===== src/rtl/riscv_pkg.sv =====
// ---------------------------------------------------------------------------
// riscv_pkg
// Types and constants shared by the RISC-V memory-access stage.
//   DPW          : datapath width (32 only)
//   F3_*         : funct3 encodings for load/store size and sign
//   mem_state_t  : memory-stage handshake FSM states
//   mw_reg_t     : fields of the memory->writeback pipeline register
//   is_misaligned: address alignment check for a given access size
// Optional macro MEM_TIMEOUT_EN adds the bus-error flag to mw_reg_t.
// ---------------------------------------------------------------------------
package riscv_pkg;

    localparam int DPW = 32;

    localparam logic [2:0] F3_B  = 3'b000;
    localparam logic [2:0] F3_H  = 3'b001;
    localparam logic [2:0] F3_W  = 3'b010;
    localparam logic [2:0] F3_BU = 3'b100;
    localparam logic [2:0] F3_HU = 3'b101;

    typedef enum logic [0:0] {
        IDLE = 1'b0,
        WAIT = 1'b1
    } mem_state_t;

    typedef struct packed {
        logic           valid;
        logic           regwrite;
        logic           resultsrc;
        logic [DPW-1:0] aluresult;
        logic [DPW-1:0] readdata;
        logic [4:0]     rd;
        logic           misalign;
`ifdef MEM_TIMEOUT_EN
        logic           buserr;
`endif
    } mw_reg_t;

    // Halfwords need bit 0 clear, words need both low bits clear; bytes are
    // always aligned.
    function automatic logic is_misaligned(input logic [2:0] f3,
                                           input logic [1:0] off);
        logic res;
        case (f3[1:0])
            2'b01:   res = off[0];
            2'b10:   res = (off != 2'b00);
            default: res = 1'b0;
        endcase
        return res;
    endfunction

endpackage


===== src/rtl/mem_access_stage_lane_align.sv =====
// ---------------------------------------------------------------------------
// mem_lane_align
// Purely combinational byte-lane logic for the memory stage.
//   funct3     in  access size/sign
//   byte_off   in  low two address bits
//   store_data in  register value to be stored
//   rdata      in  word returned by data memory
//   wdata      out store data replicated onto every lane it may occupy
//   store_be   out byte enables for a store
//   load_data  out selected bytes of rdata, sign/zero extended
// ---------------------------------------------------------------------------
module mem_lane_align
    import riscv_pkg::*;
(
    input  logic [2:0]     funct3,
    input  logic [1:0]     byte_off,
    input  logic [DPW-1:0] store_data,
    input  logic [DPW-1:0] rdata,
    output logic [DPW-1:0] wdata,
    output logic [3:0]     store_be,
    output logic [DPW-1:0] load_data
);

    logic [DPW-1:0] shifted_s;

    // Store lane replication and byte-enable generation.
    always_comb begin
        wdata    = store_data;
        store_be = 4'b1111;
        case (funct3[1:0])
            2'b00: begin
                wdata    = {4{store_data[7:0]}};
                store_be = 4'b0001 << byte_off;
            end
            2'b01: begin
                wdata    = {2{store_data[15:0]}};
                store_be = byte_off[1] ? 4'b1100 : 4'b0011;
            end
            default: begin
                wdata    = store_data;
                store_be = 4'b1111;
            end
        endcase
    end

    // Bring the addressed byte/halfword down to bit 0, then extend.
    always_comb begin
        shifted_s = rdata >> {byte_off, 3'b000};
        load_data = rdata;
        case (funct3)
            F3_B:    load_data = {{24{shifted_s[7]}}, shifted_s[7:0]};
            F3_H:    load_data = {{16{shifted_s[15]}}, shifted_s[15:0]};
            F3_W:    load_data = rdata;
            F3_BU:   load_data = {24'h000000, shifted_s[7:0]};
            F3_HU:   load_data = {16'h0000, shifted_s[15:0]};
            default: load_data = rdata;
        endcase
    end

endmodule


===== src/rtl/mem_access_stage.sv =====
// ---------------------------------------------------------------------------
// mem_access_stage
// Memory stage of a 5-stage RISC-V pipeline: issues data-memory loads and
// stores over a req/ack handshake, stalls upstream while an access is
// outstanding, and drives the memory->writeback pipeline register.
//   clk, rst_n            clock / async active-low reset
//   validM..RdM           execute->memory register fields (held while stalled)
//   dmem_req/we/addr/     data-memory request; driven combinationally from the
//   wdata/be              M fields, which stay frozen during a stall
//   dmem_ack/rdata        completion and read word
//   stall_mem             freezes IF/ID/EX and the E-M register
//   validW..misalignW     registered writeback fields
//   buserrW               (MEM_TIMEOUT_EN only) access abandoned on timeout
// Optional macro MEM_TIMEOUT_EN: abandon an access after TIMEOUT cycles
// without ack and report a bus error instead of waiting forever.
// ---------------------------------------------------------------------------
module mem_access_stage
    import riscv_pkg::*;
#(
    parameter int DPW     = 32,
    parameter int TIMEOUT = 16
) (
    input  logic           clk,
    input  logic           rst_n,
    input  logic           validM,
    input  logic           regwriteM,
    input  logic           resultsrcM,
    input  logic           memwriteM,
    input  logic [2:0]     funct3M,
    input  logic [DPW-1:0] aluresultM,
    input  logic [DPW-1:0] Rd2M,
    input  logic [4:0]     RdM,
    output logic           dmem_req,
    output logic           dmem_we,
    output logic [DPW-1:0] dmem_addr,
    output logic [DPW-1:0] dmem_wdata,
    output logic [3:0]     dmem_be,
    input  logic           dmem_ack,
    input  logic [DPW-1:0] dmem_rdata,
    output logic           stall_mem,
    output logic           validW,
    output logic           regwriteW,
    output logic           resultsrcW,
    output logic [DPW-1:0] aluresultW,
    output logic [DPW-1:0] readdataW,
    output logic [4:0]     RdW,
    output logic           misalignW
`ifdef MEM_TIMEOUT_EN
    ,
    output logic           buserrW
`endif
);

    if (DPW != 32) begin : g_dpw_check
        $error("mem_access_stage: only DPW = 32 is supported");
    end
    if (TIMEOUT < 2) begin : g_timeout_check
        $error("mem_access_stage: TIMEOUT must be at least 2");
    end

    mem_state_t     state_r;
    mem_state_t     state_next_s;
    mw_reg_t        w_r;
    mw_reg_t        w_next_s;
    logic           memop_s;
    logic           misal_s;
    logic           req_s;
    logic           stall_s;
    logic           tout_s;
    logic [DPW-1:0] wdata_s;
    logic [3:0]     store_be_s;
    logic [DPW-1:0] load_data_s;

    assign memop_s = validM & (memwriteM | resultsrcM);
    assign misal_s = memop_s & is_misaligned(funct3M, aluresultM[1:0]);

    mem_lane_align u_lane (
        .funct3     (funct3M),
        .byte_off   (aluresultM[1:0]),
        .store_data (Rd2M),
        .rdata      (dmem_rdata),
        .wdata      (wdata_s),
        .store_be   (store_be_s),
        .load_data  (load_data_s)
    );

`ifdef MEM_TIMEOUT_EN
    localparam int CW = (TIMEOUT > 1) ? $clog2(TIMEOUT) : 1;
    logic [CW-1:0] cnt_r;

    // Cycles spent in WAIT; zero on the first WAIT cycle.
    always_ff @(posedge clk or negedge rst_n) begin
        if (!rst_n) begin
            cnt_r <= '0;
        end else if (state_r == WAIT) begin
            cnt_r <= cnt_r + CW'(1);
        end else begin
            cnt_r <= '0;
        end
    end
`endif

    // Handshake FSM next state, request and timeout decode. Reset gates the
    // request so it drops at once even mid-access.
    always_comb begin
        state_next_s = state_r;
        req_s        = 1'b0;
        tout_s       = 1'b0;
        if (!rst_n) begin
            state_next_s = IDLE;
            req_s        = 1'b0;
        end else begin
            case (state_r)
                IDLE: begin
                    req_s = memop_s & ~misal_s;
                    if (req_s && !dmem_ack) begin
                        state_next_s = WAIT;
                    end else begin
                        state_next_s = IDLE;
                    end
                end
                WAIT: begin
`ifdef MEM_TIMEOUT_EN
                    if (dmem_ack) begin
                        req_s        = 1'b1;
                        state_next_s = IDLE;
                    end else if (cnt_r == CW'(TIMEOUT - 1)) begin
                        // Give up: this cycle completes the instruction
                        // with a bus error instead of data.
                        req_s        = 1'b0;
                        tout_s       = 1'b1;
                        state_next_s = IDLE;
                    end else begin
                        req_s        = 1'b1;
                        state_next_s = WAIT;
                    end
`else
                    req_s = 1'b1;
                    if (dmem_ack) begin
                        state_next_s = IDLE;
                    end else begin
                        state_next_s = WAIT;
                    end
`endif
                end
                default: begin
                    state_next_s = IDLE;
                    req_s        = 1'b0;
                end
            endcase
        end
    end

    assign stall_s = req_s & ~dmem_ack;

    // Next contents of the writeback register; a bubble unless the M-stage
    // instruction completes this cycle.
    always_comb begin
        w_next_s = '0;
        if (stall_s || !validM) begin
            w_next_s = '0;
        end else if (misal_s) begin
            w_next_s.valid     = 1'b1;
            w_next_s.regwrite  = 1'b0;
            w_next_s.resultsrc = resultsrcM;
            w_next_s.aluresult = aluresultM;
            w_next_s.rd        = RdM;
            w_next_s.misalign  = 1'b1;
        end else if (tout_s) begin
            w_next_s.valid     = 1'b1;
            w_next_s.regwrite  = 1'b0;
            w_next_s.resultsrc = resultsrcM;
            w_next_s.aluresult = aluresultM;
            w_next_s.rd        = RdM;
`ifdef MEM_TIMEOUT_EN
            w_next_s.buserr    = 1'b1;
`endif
        end else begin
            w_next_s.valid     = 1'b1;
            w_next_s.regwrite  = regwriteM;
            w_next_s.resultsrc = resultsrcM;
            w_next_s.aluresult = aluresultM;
            w_next_s.rd        = RdM;
            if (memop_s && resultsrcM) begin
                w_next_s.readdata = load_data_s;
            end else begin
                w_next_s.readdata = '0;
            end
        end
    end

    // FSM state register.
    always_ff @(posedge clk or negedge rst_n) begin
        if (!rst_n) begin
            state_r <= IDLE;
        end else begin
            state_r <= state_next_s;
        end
    end

    // Memory->writeback pipeline register.
    always_ff @(posedge clk or negedge rst_n) begin
        if (!rst_n) begin
            w_r <= '0;
        end else begin
            w_r <= w_next_s;
        end
    end

    assign dmem_req   = req_s;
    assign dmem_we    = req_s & memwriteM;
    assign dmem_addr  = {aluresultM[DPW-1:2], 2'b00};
    assign dmem_wdata = wdata_s;
    assign dmem_be    = memwriteM ? store_be_s : 4'b1111;
    assign stall_mem  = stall_s;

    assign validW     = w_r.valid;
    assign regwriteW  = w_r.regwrite;
    assign resultsrcW = w_r.resultsrc;
    assign aluresultW = w_r.aluresult;
    assign readdataW  = w_r.readdata;
    assign RdW        = w_r.rd;
    assign misalignW  = w_r.misalign;
`ifdef MEM_TIMEOUT_EN
    assign buserrW    = w_r.buserr;
`endif

endmodule


===== config.mk =====
export PLATFORM = asap7
export DESIGN_NAME = mem_access_stage
export DESIGN_NICKNAME = d
export VERILOG_FILES = /design/src/rtl/riscv_pkg.sv /design/src/rtl/mem_access_stage_lane_align.sv /design/src/rtl/mem_access_stage.sv
export SDC_FILE = /design/constraint.sdc
export NUM_CORES = 1
export LEC_CHECK = 0
export BUFFER_PORTS_ARGS = -buffer_cell BUFx2_ASAP7_75t_R
export CELL_PAD_IN_SITES_DETAIL_PLACEMENT = 0
export CELL_PAD_IN_SITES_GLOBAL_PLACEMENT = 1
export CORE_ASPECT_RATIO = 0.8
export CORE_UTILIZATION = 30
export CORNER = WC
export DETAILED_ROUTE_END_ITERATION = 8
export GPL_ROUTABILITY_DRIVEN = 1
export PLACE_DENSITY = 0.74
export SKIP_LAST_GASP = 1
export SLEW_MARGIN = 20
export SYNTH_ARGS = -nofsm -noshare
export SYNTH_HDL_FRONTEND = slang
export SYNTH_SLANG_ARGS = --single-unit

===== constraint.sdc =====
# times in ps, capacitances in fF
create_clock -name clk -period 510 [get_ports clk]
set_input_delay 102 -clock clk [delete_from_list [all_inputs] [get_ports clk]]
set_output_delay 102 -clock clk [all_outputs]
set_load 0.5 [all_outputs]

==> load_flow_metrics.sql, run 1 <==
INSERT INTO impl_metrics (metric_group, metric, value, unit) VALUES
('sta', 'post_route_skew', '5.83', 'ps'),
('route', 'detail_route.wirelength', '1690', 'um'),
('global_route', 'grt_pass1_vias', '4713', ''),
('power', 'power_density', '3020', 'mW/mm^2'),
('route', 'vias', '4976', ''),
('final_layout', 'layout.core_utilization', '0.403', ''),
('final_layout', 'n_fill_cell', '1141', ''),
('clocking', 'worst_skew_pair.late_latency', '90', 'ps'),
('min_path', 'min_from', 'regwriteM', ''),
('worst_setup_path', 'worst-endpoint-arrival', '383', 'ps'),
('worst_setup_path', 'worstSetupStartpoint', 'aluresultM[0]', ''),
('yosys', 'post-synth-top-area-cell', 'DFFASRHQNx1_ASAP7_75t_R', ''),
('sta', 'timing_max_transition_violations_final', '0', ''),
('die', 'die_y', '15.0', 'um'),
('yosys', 'synth_seq_area_share', '0.446', ''),
('final_layout', 'layout.area.seq', '28.1', 'um^2'),
('yosys', 'synth.cell_area', '62.9', 'um^2'),
('clocking', 'cts_hold_repair.buffers', '0', ''),
('power', 'power.internal', '0.165', 'mW'),
('route', 'm3RoutedLength', '678', 'um'),
('min_path', 'hp-class', 'in2reg', ''),
('clocking', 'cts_root_buffer', 'BUFx4_ASAP7_75t_R', ''),
('final_layout', 'antenna_cells_inserted', '0', ''),
('yosys', 'synth_top_cells_by_area', 'DFFASRHQNx1_ASAP7_75t_R, AND2x2_ASAP7_75t_R, AO21x1_ASAP7_75t_R', ''),
('clocking', 'clock_sinks', '74', ''),
('sta', 'layout_min_cycle_time', '485', 'ps'),
('worst_setup_path', 'reg2reg_depth', '4', ''),
('worst_setup_path', 'end_kind', 'primary output', ''),
('yosys', 'postSynthRegisterBits', '74', ''),
('worst_setup_path', 'crit_required', '408', 'ps'),
('die', 'horizontal_die_dimension', '18.2', 'um'),
('place', 'numPortBuffers', '252', ''),
('sta', 'report.final.setup_viol', '0', ''),
('die', 'floorplan.io_pins', '255', ''),
('sta', 'rsz0062_at_grt', 'false', ''),
('min_path', 'worst_hold_path.endpoint', 'regwriteW', ''),
('min_path', 'worst_hold_path.num_cells', '2', ''),
('yosys', 'synthDominantCellAreaShare', '0.446', ''),
('die', 'die-area', '272', 'um^2'),
('worst_setup_path', 'reg2reg_from', 'state_r', ''),
('global_route', 'grt_pass1_wl', '2460', 'um'),
('power', 'switchingPower', '0.0827', 'mW'),
('die', 'placement_rows', '47', ''),
('sta', 'fmax', '2060', 'MHz'),
('route', 'drt-m2-wl', '576', 'um'),
('clocking', 'cts.reportedPaths.clkPinSlew', '34', 'ps'),
('route', 'detail_route.first_pass.iterations', '4', ''),
('sta', 'min_period_over_period', '0.950', ''),
('final_layout', 'area_occupied_by_multi_input_gates', '23.9', 'um^2'),
('route', 'detail-route-antenna-nets', '0', ''),
('global_route', 'grt_usage', '0.0728', ''),
('global_route', 'grt_start_max_net_pins', '51', ''),
('die', 'core-area', '205', 'um^2'),
('clocking', 'cts-resized-gates', '0', ''),
('worst_setup_path', 'setup.worst_path.class', 'in2out', ''),
('route', 'via_per_inst', '5.81', ''),
('final_layout', 'syn2layout_area_growth', '31.2', '%'),
('clocking', 'clock_tree_from_tritoncts', 'built', ''),
('route', 'drtIter0Drc', '65', ''),
('worst_setup_path', 'r2r_end', 'regwriteW', ''),
('power', 'power.ir.vdd_worst', '0.00136', 'V'),
('final_layout', 'layout.nets', '870', ''),
('place', 'placer_s_final_routability_congestion_estimate', '0.581', ''),
('power', 'p_leak', '867', 'nW'),
('worst_setup_path', 'critPathLaunchType', 'primary input', ''),
('yosys', 'synth.distinct_cells', '32', ''),
('yosys', 'synth.yosys.warnings', '1', ''),
('clocking', 'cts_htree_levels', '3', ''),
('clocking', 'cts_max_path_buffers', '2', ''),
('power', 'p_total', '0.249', 'mW'),
('outcome', 'run_status', 'finished clean', '');
per-stage QoR:
step	instance area, um^2	hold WS, ps	TNS, ps	std cells
floorplan	66.2	73.8	0	563
detailed placement	81.2	115	-456	842
CTS	82.6	27.2	0	857
global placement	81.2	116	-331	842
finish	82.6	30.3	0	857
global route	82.6	23.9	0	857
metal layers:
layer / GRT usage / vias to the layer above / share of wire
M1: - / 1937 / -
M2: 0.149 / 2552 / 0.34
M3: 0.124 / 382 / 0.40
M4: 0.0587 / 105 / 0.19
M5: 0.0314 / 0 / 0.063
M6: 0 / 0 / 0
M7: 0 / - / 0
cell type report:
class	instances	share of cell area
inverters	84	0.0449
well taps	94	0.0332
multi-input cells	250	0.289
repair buffers	264	0.236
clock inverters	5	0.00459
flip-flops and latches	74	0.340
tie cells	76	0.0403
clock buffers	10	0.0120
critical path: stages:
cell and delay [ps]:
BUFx2_ASAP7_75t_R 28, NOR2x1_ASAP7_75t_R 25, OR3x1_ASAP7_75t_R 61, OA211x2_ASAP7_75t_R 64
OA21x2_ASAP7_75t_R 42, AND2x2_ASAP7_75t_R 31, BUFx2_ASAP7_75t_R 27
kinds of logic (layout without fill, tap and decap cells):
kind of cell	count (synthesis)	count (layout)	synth area share
compound gates	105	105	0.174
buf+inv	163	363	0.173
flops	74	74	0.446
other cells	2	76	0.00139
simple gates	145	145	0.206
worst max-delay path by stage:
stage | end | slack (ps)
final | dmem_we | 25
after global routing | dmem_wdata[12] | 12
after CTS | dmem_wdata[12] | 26
after detailed placement | readdataW[27] | -29
after global placement | readdataW[30] | -21
after floorplan | dmem_we | 61
cell usage after synthesis, drive strengths merged:
| master | number |
|---|---|
| AND2 | 96 |
| AND3 | 4 |
| AND4 | 2 |
| AO21 | 50 |
| AO22 | 1 |
| AO221 | 1 |
| AO222 | 5 |
| AOI21 | 3 |
| AOI211 | 1 |
| AOI22 | 1 |
| BUF | 79 |
| DFFASRHQN | 74 |
| INV | 84 |
| NAND2 | 17 |
| NAND3 | 1 |
| NOR2 | 6 |
| NOR3 | 1 |
| OA21 | 19 |
| OA211 | 16 |
| OAI21 | 8 |
| OR2 | 3 |
| OR3 | 12 |
| OR4 | 3 |
| TIEHI | 1 |
| TIELO | 1 |
cells in the final DEF (no fill, tap or decap), types with 5 or more instances in the layout:
cell / Yosys / routed
BUFx4_ASAP7_75t_R: 0 / 9
AO21x1_ASAP7_75t_R: 50 / 50
NAND2x1_ASAP7_75t_R: 17 / 17
TIEHIx1_ASAP7_75t_R: 1 / 74
OR3x1_ASAP7_75t_R: 12 / 12
AO222x2_ASAP7_75t_R: 5 / 5
DFFASRHQNx1_ASAP7_75t_R: 74 / 74
OA21x2_ASAP7_75t_R: 19 / 19
INVx1_ASAP7_75t_R: 83 / 82
NOR2x1_ASAP7_75t_R: 6 / 6
OAI21x1_ASAP7_75t_R: 8 / 8
AND2x2_ASAP7_75t_R: 96 / 96
BUFx2_ASAP7_75t_R: 53 / 259
OA211x2_ASAP7_75t_R: 16 / 16
power groups by stage:
stage	Sequential, mW	Combinational [mW]	Clock, mW
2_1_floorplan	0.0982	0.0497	0
3_3_place_gp	0.0983	0.0793	0
3_5_place_dp	0.0984	0.0792	0
4_1_cts	0.0959	0.0795	0.0766
5_1_grt	0.0961	0.0837	0.0808
6_report	0.0959	0.0788	0.0743
flip-flops by register name, indices dropped and copies added (netlist names):
signal      flops
misalignW       1
regwriteW       1
RdW             5
aluresultW     32
state_r         1
validW          1
resultsrcW      1
readdataW      32
No activity file was read; power rests on OpenSTA's default activity.
==> inputs of run 2 (changes only) <==
ABC_AREA = 1   (was default)
PLACE_DENSITY = 0.73   (was 0.74)
==> run 2 against run 1 <==
Net effect:
- wire length up 9.7%
- non-clock buffer count up 8
- first-iteration DRC count up 100%
- clock skew down 0.27 ps
- flip-flop and latch count unchanged
- sequential share of layout area down 3.0 points
- register-to-register slack worse by 6 ps
- maximum frequency up 3.6%
- synthesized area up 7.9%
- die area up 6.9%
- via count up 8.4%
- largest power group is now clock
- highest routed layer unchanged
==> load_flow_metrics.sql, run 2 <==
INSERT INTO impl_metrics (metric_group, metric, value, unit) VALUES
('outcome', 'run_status', 'finished clean', ''),
('yosys', 'synthDominantCellAreaShare', '0.413', ''),
('clocking', 'clock_sinks', '74', ''),
('route', 'detail_route.wirelength', '1860', 'um'),
('clocking', 'cts_setup_buffers', '0', ''),
('power', 'power_density', '3050', 'mW/mm^2'),
('place', 'numPortBuffers', '252', ''),
('sta', 'worst-slew-pin-transition', '205', 'ps'),
('sta', 'layout_min_cycle_time', '468', 'ps'),
('final_layout', 'antenna_cells_inserted', '0', ''),
('final_layout', 'layout.core_utilization', '0.408', ''),
('sta', 'setup-tns-final', '0', 'ps'),
('global_route', 'grt_pass1_wl', '2850', 'um'),
('sta', 'post_route_skew', '5.56', 'ps'),
('place', 'placer_s_final_routability_congestion_estimate', '0.562', ''),
('die', 'floorplan.io_pins', '255', ''),
('min_path', 'min_from', 'RdM[4]', ''),
('final_layout', 'layout.area.seq', '28.1', 'um^2'),
('power', 'power.ir.vdd_worst', '0.00132', 'V'),
('final_layout', 'layout.nets', '944', ''),
('place', 'hpwlAfterDp', '1520', 'um'),
('worst_setup_path', 'critPathLaunchType', 'primary input', ''),
('die', 'floorplan.initialDensity', '0.306', ''),
('sta', 'max_slew_margin', '0.359', ''),
('final_layout', 'layout_common_cells', 'BUFx2_ASAP7_75t_R, INVx1_ASAP7_75t_R, DFFASRHQNx1_ASAP7_75t_R, TIEHIx1_ASAP7_75t_R, NOR2x1_ASAP7_75t_R', ''),
('global_route', 'grt_pass1_vias', '5145', ''),
('sta', 'hold_slack', '28.6', 'ps'),
('yosys', 'synth.yosys.warnings', '1', ''),
('min_path', 'hp-class', 'in2reg', ''),
('die', 'die_y', '15.5', 'um'),
('worst_setup_path', 'crit_required', '408', 'ps'),
('place', 'placed_area', '88.7', 'um^2'),
('final_layout', 'finalNonFillerCells', '936', ''),
('sta', 'timing_max_transition_violations_final', '0', ''),
('yosys', 'synth.distinct_cells', '24', ''),
('yosys', 'synthCells', '544', ''),
('sta', 'fmax', '2140', 'MHz'),
('clocking', 'clock_tree_from_tritoncts', 'built', ''),
('route', 'wire_per_inst', '1.98', 'um'),
('final_layout', 'final_instance_area', '90.6', 'um^2'),
('power', 'p_leak', '879', 'nW'),
('place', 'place_inst', '920', ''),
('die', 'horizontal_die_dimension', '18.8', 'um'),
('route', 'detail-route-antenna-nets', '0', ''),
('final_layout', 'final_layout_size_suffix_gt1_frac', '0.407', ''),
('clocking', 'worst_skew_pair.late_latency', '93', 'ps'),
('route', 'drtIter0Drc', '132', ''),
('final_layout', 'syn2layout_area_growth', '33.5', '%'),
('sta', 'timing_hold_violations_final', '0', ''),
('flow_run', 'cap_viol_max_count', '0', ''),
('yosys', 'postSynthRegisterBits', '74', ''),
('sta', 'report.final.setup_viol', '0', ''),
('worst_setup_path', 'setup.worst_path.class', 'in2out', ''),
('route', 'vias', '5392', ''),
('global_route', 'grt_start_max_net_pins', '75', ''),
('yosys', 'post-synth-top-area-cell', 'DFFASRHQNx1_ASAP7_75t_R', ''),
('global_route', 'grt_overflow', '0', ''),
('clocking', 'cts_htree_levels', '3', ''),
('route', 'drt-m2-wl', '737', 'um'),
('clocking', 'cts_hold_repair.buffers', '0', ''),
('clocking', 'cts_max_path_buffers', '2', ''),
('route', 'wl_m4', '267', 'um'),
('global_route', 'grt_usage', '0.0781', ''),
('clocking', 'cts.reportedPaths.clkPinSlew', '40', 'ps'),
('die', 'core-area', '222', 'um^2'),
('route', 'detail_route.first_pass.iterations', '3', ''),
('sta', 'rsz0062_at_grt', 'false', ''),
('worst_setup_path', 'worstSetupStartpoint', 'funct3M[1]', ''),
('yosys', 'synth_common_cells', 'INVx1_ASAP7_75t_R, DFFASRHQNx1_ASAP7_75t_R, NOR2x1_ASAP7_75t_R, BUFx2_ASAP7_75t_R, NAND2x1_ASAP7_75t_R', ''),
('die', 'die-area', '291', 'um^2'),
('final_layout', 'n_fill_cell', '1220', ''),
('yosys', 'synth_top_cells_by_area', 'DFFASRHQNx1_ASAP7_75t_R, INVx1_ASAP7_75t_R, NOR2x1_ASAP7_75t_R', ''),
('final_layout', 'layout_commonest_cell', 'BUFx2_ASAP7_75t_R', ''),
('final_layout', 'area_occupied_by_multi_input_gates', '28.8', 'um^2'),
('worst_setup_path', 'cp_max_fo', '30', ''),
('clocking', 'cts-resized-gates', '0', ''),
('route', 'highest_layer_used_for_signal_routing', 'M5', ''),
('clocking', 'cts-buffers-inserted', '9', ''),
('yosys', 'yosys.cell_count.top_type', 'INVx1_ASAP7_75t_R', ''),
('place', 'preCtsSetupSlack', '18.0', 'ps'),
('route', 'm3RoutedLength', '777', 'um'),
('route', 'via_per_inst', '5.76', ''),
('yosys', 'synth.cell_area', '67.9', 'um^2'),
('power', 'p_total', '0.276', 'mW'),
('sta', 'min_period_over_period', '0.918', ''),
('worst_setup_path', 'end_kind', 'primary output', ''),
('yosys', 'async_reset_ff_frac', '1.00', ''),
('yosys', 'synth_seq_area_share', '0.413', ''),
('route', 'drc_errors', '0', ''),
('yosys', 'ys.flop_type', 'DFFASRHQNx1_ASAP7_75t_R', ''),
('worst_setup_path', 'reg2reg_from', 'state_r', ''),
('sta', 'timing.final.ws_setup', '41.9', 'ps'),
('die', 'placement_rows', '49', ''),
('yosys', 'avgSynthCellArea', '0.125', 'um^2'),
('clocking', 'cts_root_buffer', 'BUFx4_ASAP7_75t_R', ''),
('worst_setup_path', 'worst-endpoint-arrival', '366', 'ps');
==> run 2: cells by family (layout without fill, tap and decap cells) <==
group	count (synthesis)	count (layout)	synth area share
buffers and inverters	188	408	0.161
and+or+nand+nor	168	168	0.241
AOI/OAI and AO/OA	112	112	0.183
DFF	74	74	0.413
other	2	76	0.00129
==> run 2: worst max-delay path, cell delays in order <==
cell and delay (ps):
BUFx3_ASAP7_75t_R 35, BUFx2_ASAP7_75t_R 89, AND2x2_ASAP7_75t_R 68, AO21x1_ASAP7_75t_R 35, BUFx2_ASAP7_75t_R 29
==> run 2: final cells by class <==
class,count,area share
tie,76,0.0367
clock inverter,4,0.00643
inverter,120,0.0584
sequential,74,0.309
timing repair buffer,272,0.224
clock buffer,12,0.0154
multi-input combinational,280,0.318
tap,98,0.0315
==> run 2: power breakdown <==
part           internal, mW  total (mW)  switching, mW
logic                0.0390      0.0881         0.0484
clock network        0.0428      0.0942         0.0514
registers            0.0923      0.0941        0.00167
total                 0.174       0.276          0.101
==> run 2: final timing paths <==
kind                                       end  slack (ps)  depth (start not counted)
worst max-delay path            dmem_wdata[21]          42                          5
worst min-delay path                    RdW[4]          29                          3
worst max register to register   readdataW[23]         192                          5
worst min register to register         state_r         137                          3
max in group asynchronous              state_r         392                          2
min in group asynchronous        readdataW[11]          50                          2
==> run 2: layer usage <==
| layer | vias to the layer above | global-route usage |
|---|---|---|
| M5 | 0 | 0.0220 |
| M4 | 84 | 0.0544 |
| M3 | 408 | 0.136 |
| M7 | - | 0 |
| M6 | 0 | 0 |
| M1 | 2095 | - |
| M2 | 2805 | 0.173 |
==> inputs of run 3 (changes only) <==
ABC_AREA = 0   (was 1)
PLACE_DENSITY = 0.77   (was 0.73)
clock period = 395 ps   (was 510 ps; I/O delays follow)
==> run 3 against run 2 <==
Net effect:
- the run now ends with negative setup slack unresolved
- clock skew up 0.59 ps
- combinational power increased by 24%
- die area shrank 6.5%
- first-iteration DRC count down 23%
- cell count fell by 4.9%
- power increased by 28%
- hold slack worse by 17 ps
- non-clock buffer count grew 24
- worst setup slack worse by 47 ps
- critical path type unchanged
- largest power group is now registers
==> load_flow_metrics.sql, run 3 (same netlist as run 1, synthesis figures left out) <==
INSERT INTO impl_metrics (metric_group, metric, value, unit) VALUES
('outcome', 'run_status', 'finished with violations', ''),
('outcome', 'violations_in_the_final_reports', 'negative setup slack', ''),
('route', 'm3RoutedLength', '734', 'um'),
('sta', 'fmax', '2500', 'MHz'),
('sta', 'post_route_skew', '6.15', 'ps'),
('worst_setup_path', 'cp_max_fo', '2', ''),
('final_layout', 'antenna_cells_inserted', '0', ''),
('clocking', 'cts-buffers-inserted', '9', ''),
('die', 'die_y', '15.0', 'um'),
('final_layout', 'final_instance_area', '86.3', 'um^2'),
('sta', 'timing.final.ws_setup', '-4.65', 'ps'),
('sta', 'timing_hold_violations_final', '0', ''),
('die', 'horizontal_die_dimension', '18.2', 'um'),
('min_path', 'worst_hold_path.endpoint', 'aluresultW[26]', ''),
('final_layout', 'layout_common_cells', 'BUFx2_ASAP7_75t_R, AND2x2_ASAP7_75t_R, INVx1_ASAP7_75t_R', ''),
('final_layout', 'syn2layout_area_growth', '37.0', '%'),
('final_layout', 'layout_commonest_cell', 'BUFx2_ASAP7_75t_R', ''),
('final_layout', 'final_layout_size_suffix_gt1_frac', '0.578', ''),
('final_layout', 'layout.area.seq', '28.1', 'um^2'),
('worst_setup_path', 'setup.reg_to_reg.worst_slack', '104', 'ps'),
('final_layout', 'layout.nets', '902', ''),
('min_path', 'worst_hold_path.num_cells', '2', ''),
('final_layout', 'n_fill_cell', '1146', ''),
('place', 'placed_area', '83.3', 'um^2'),
('place', 'hpwlAfterDp', '1450', 'um'),
('die', 'floorplan.initialDensity', '0.307', ''),
('worst_setup_path', 'crit_chain', 'BUFx12f -> NOR2x2 -> OR3x1 -> OA211x2 -> OA21x2 -> AND2x2 -> BUFx3', ''),
('worst_setup_path', 'setup.worst_path.class', 'in2out', ''),
('power', 'p_total', '0.354', 'mW'),
('worst_setup_path', 'reg2reg_depth', '4', ''),
('sta', 'layout_min_cycle_time', '400', 'ps'),
('global_route', 'grt_start_max_net_pins', '69', ''),
('route', 'drc_errors', '0', ''),
('clocking', 'worst_skew_pair.late_latency', '91', 'ps'),
('sta', 'timing_max_transition_violations_final', '0', ''),
('final_layout', 'area_occupied_by_multi_input_gates', '24.0', 'um^2'),
('global_route', 'grt_pass1_vias', '5035', ''),
('worst_setup_path', 'end_kind', 'primary output', ''),
('power', 'p_leak', '934', 'nW'),
('sta', 'min_period_over_period', '1.01', ''),
('die', 'floorplan.io_pins', '255', ''),
('route', 'drtIter0Drc', '102', ''),
('worst_setup_path', 'reg2reg_from', 'state_r', ''),
('sta', 'worst-slew-pin-transition', '212', 'ps'),
('route', 'drt-m2-wl', '613', 'um'),
('route', 'vias', '5199', ''),
('global_route', 'grt_overflow', '0', ''),
('worst_setup_path', 'critPathLaunchType', 'primary input', ''),
('clocking', 'clock_tree_from_tritoncts', 'built', ''),
('route', 'detail_route.first_pass.iterations', '4', ''),
('sta', 'setup-tns-final', '-4.65', 'ps'),
('global_route', 'grt_usage', '0.0765', ''),
('place', 'place_inst', '867', ''),
('sta', 'rsz0062_at_grt', 'true', ''),
('die', 'placement_rows', '47', ''),
('clocking', 'cts_root_buffer', 'BUFx4_ASAP7_75t_R', ''),
('sta', 'report.final.setup_viol', '1', ''),
('sta', 'max_slew_margin', '0.338', ''),
('flow_run', 'cap_viol_max_count', '0', ''),
('route', 'detail_route.wirelength', '1760', 'um'),
('route', 'detail-route-antenna-nets', '0', ''),
('worst_setup_path', 'cpMaxStageDelayCell', 'OA211x2_ASAP7_75t_R', ''),
('min_path', 'hp-class', 'in2reg', ''),
('power', 'power_density', '4100', 'mW/mm^2'),
('global_route', 'grt_pass1_wl', '2620', 'um'),
('clocking', 'cts_htree_levels', '3', ''),
('worst_setup_path', 'worst-endpoint-arrival', '321', 'ps'),
('place', 'placer_s_final_routability_congestion_estimate', '0.561', ''),
('power', 'power.ir.vdd_worst', '0.00200', 'V'),
('worst_setup_path', 'delay_of_the_slowest_cell_on_the_worst_path', '63', 'ps'),
('place', 'preCtsSetupSlack', '-61.7', 'ps'),
('die', 'die-area', '272', 'um^2'),
('worst_setup_path', 'crit_required', '316', 'ps'),
('final_layout', 'finalNonFillerCells', '890', ''),
('clocking', 'cts_max_path_buffers', '2', ''),
('route', 'wire_per_inst', '1.98', 'um'),
('route', 'via_per_inst', '5.84', ''),
('place', 'numPortBuffers', '252', ''),
('route', 'wl_m4', '317', 'um'),
('clocking', 'clock_sinks', '74', ''),
('clocking', 'cts.reportedPaths.clkPinSlew', '37', 'ps'),
('worst_setup_path', 'r2r_end', 'aluresultW[3]', ''),
('min_path', 'min_from', 'aluresultM[26]', ''),
('die', 'core-area', '205', 'um^2');
-- run 3: changes by cell type in the layout (fill, tap and decap cells not counted), moves of 16 or more --
cell                 change
OA211x2_ASAP7_75t_R     +16
NOR2x1_ASAP7_75t_R      -55
AOI21x1_ASAP7_75t_R     -25
OAI21x1_ASAP7_75t_R     -20
AND2x2_ASAP7_75t_R      +73
NAND2x1_ASAP7_75t_R     -32
OA21x2_ASAP7_75t_R      +18
NOR2x2_ASAP7_75t_R      -22
INVx1_ASAP7_75t_R       -37
-- run 3: worst max-delay path, delay by kind of cell --
family | cells | cell delay [ps]
buffers and inverters | 2 | 43
and+or+nand+nor | 3 | 92
AOI/OAI and AO/OA | 2 | 104
-- run 3: final cells by class --
class                      count  share of cell area
clock inverter                 3             0.00270
sequential                    74               0.325
timing repair buffer         296               0.262
tie                           76              0.0385
clock buffer                  13              0.0183
inverter                      84              0.0433
tap                           94              0.0318
multi-input combinational    250               0.278
-- run 3: repair_timing --
item                                    CTS  global route
hold buffers                              3             1
resized for setup                        17             0
setup buffers                             3             0
endpoints found under the setup margin   11             9
endpoints found under the hold margin     6             1
pin swaps                                 4             2
-- run 3: report_power, final --
group / total (mW) / leakage, nW / internal [mW] / switching (mW)
clock network: 0.122 / 31.1 / 0.0598 / 0.0617
logic: 0.109 / 754 / 0.0593 / 0.0486
registers: 0.124 / 149 / 0.121 / 0.00228
-- run 3: per-layer routing --
layer  share of wire  global-route usage
M7                 0                   0
M6                 0                   0
M5             0.054              0.0284
M4              0.18              0.0557
M3              0.42               0.137
M2              0.35               0.159
-- run 3: stage by stage --
step                      hold slack, ps   util
final                               11.9  0.421
after floorplan                     50.8      -
after detailed placement            80.5  0.407
after global placement              80.4  0.407
after CTS                           4.35  0.421
after global routing                4.24  0.421
-- run 3: worst max-delay path by stage --
stage / startpoint / to / slack, ps / depth (start not counted)
after floorplan: aluresultM[1] / readdataW[22] / 6 / 7
after global placement: aluresultM[0] / readdataW[22] / -60 / 7
final: aluresultM[1] / dmem_we / -5 / 7
after global routing: aluresultM[1] / dmem_we / -7 / 7
after detailed placement: aluresultM[0] / readdataW[18] / -62 / 7
after CTS: aluresultM[1] / dmem_we / -3 / 7
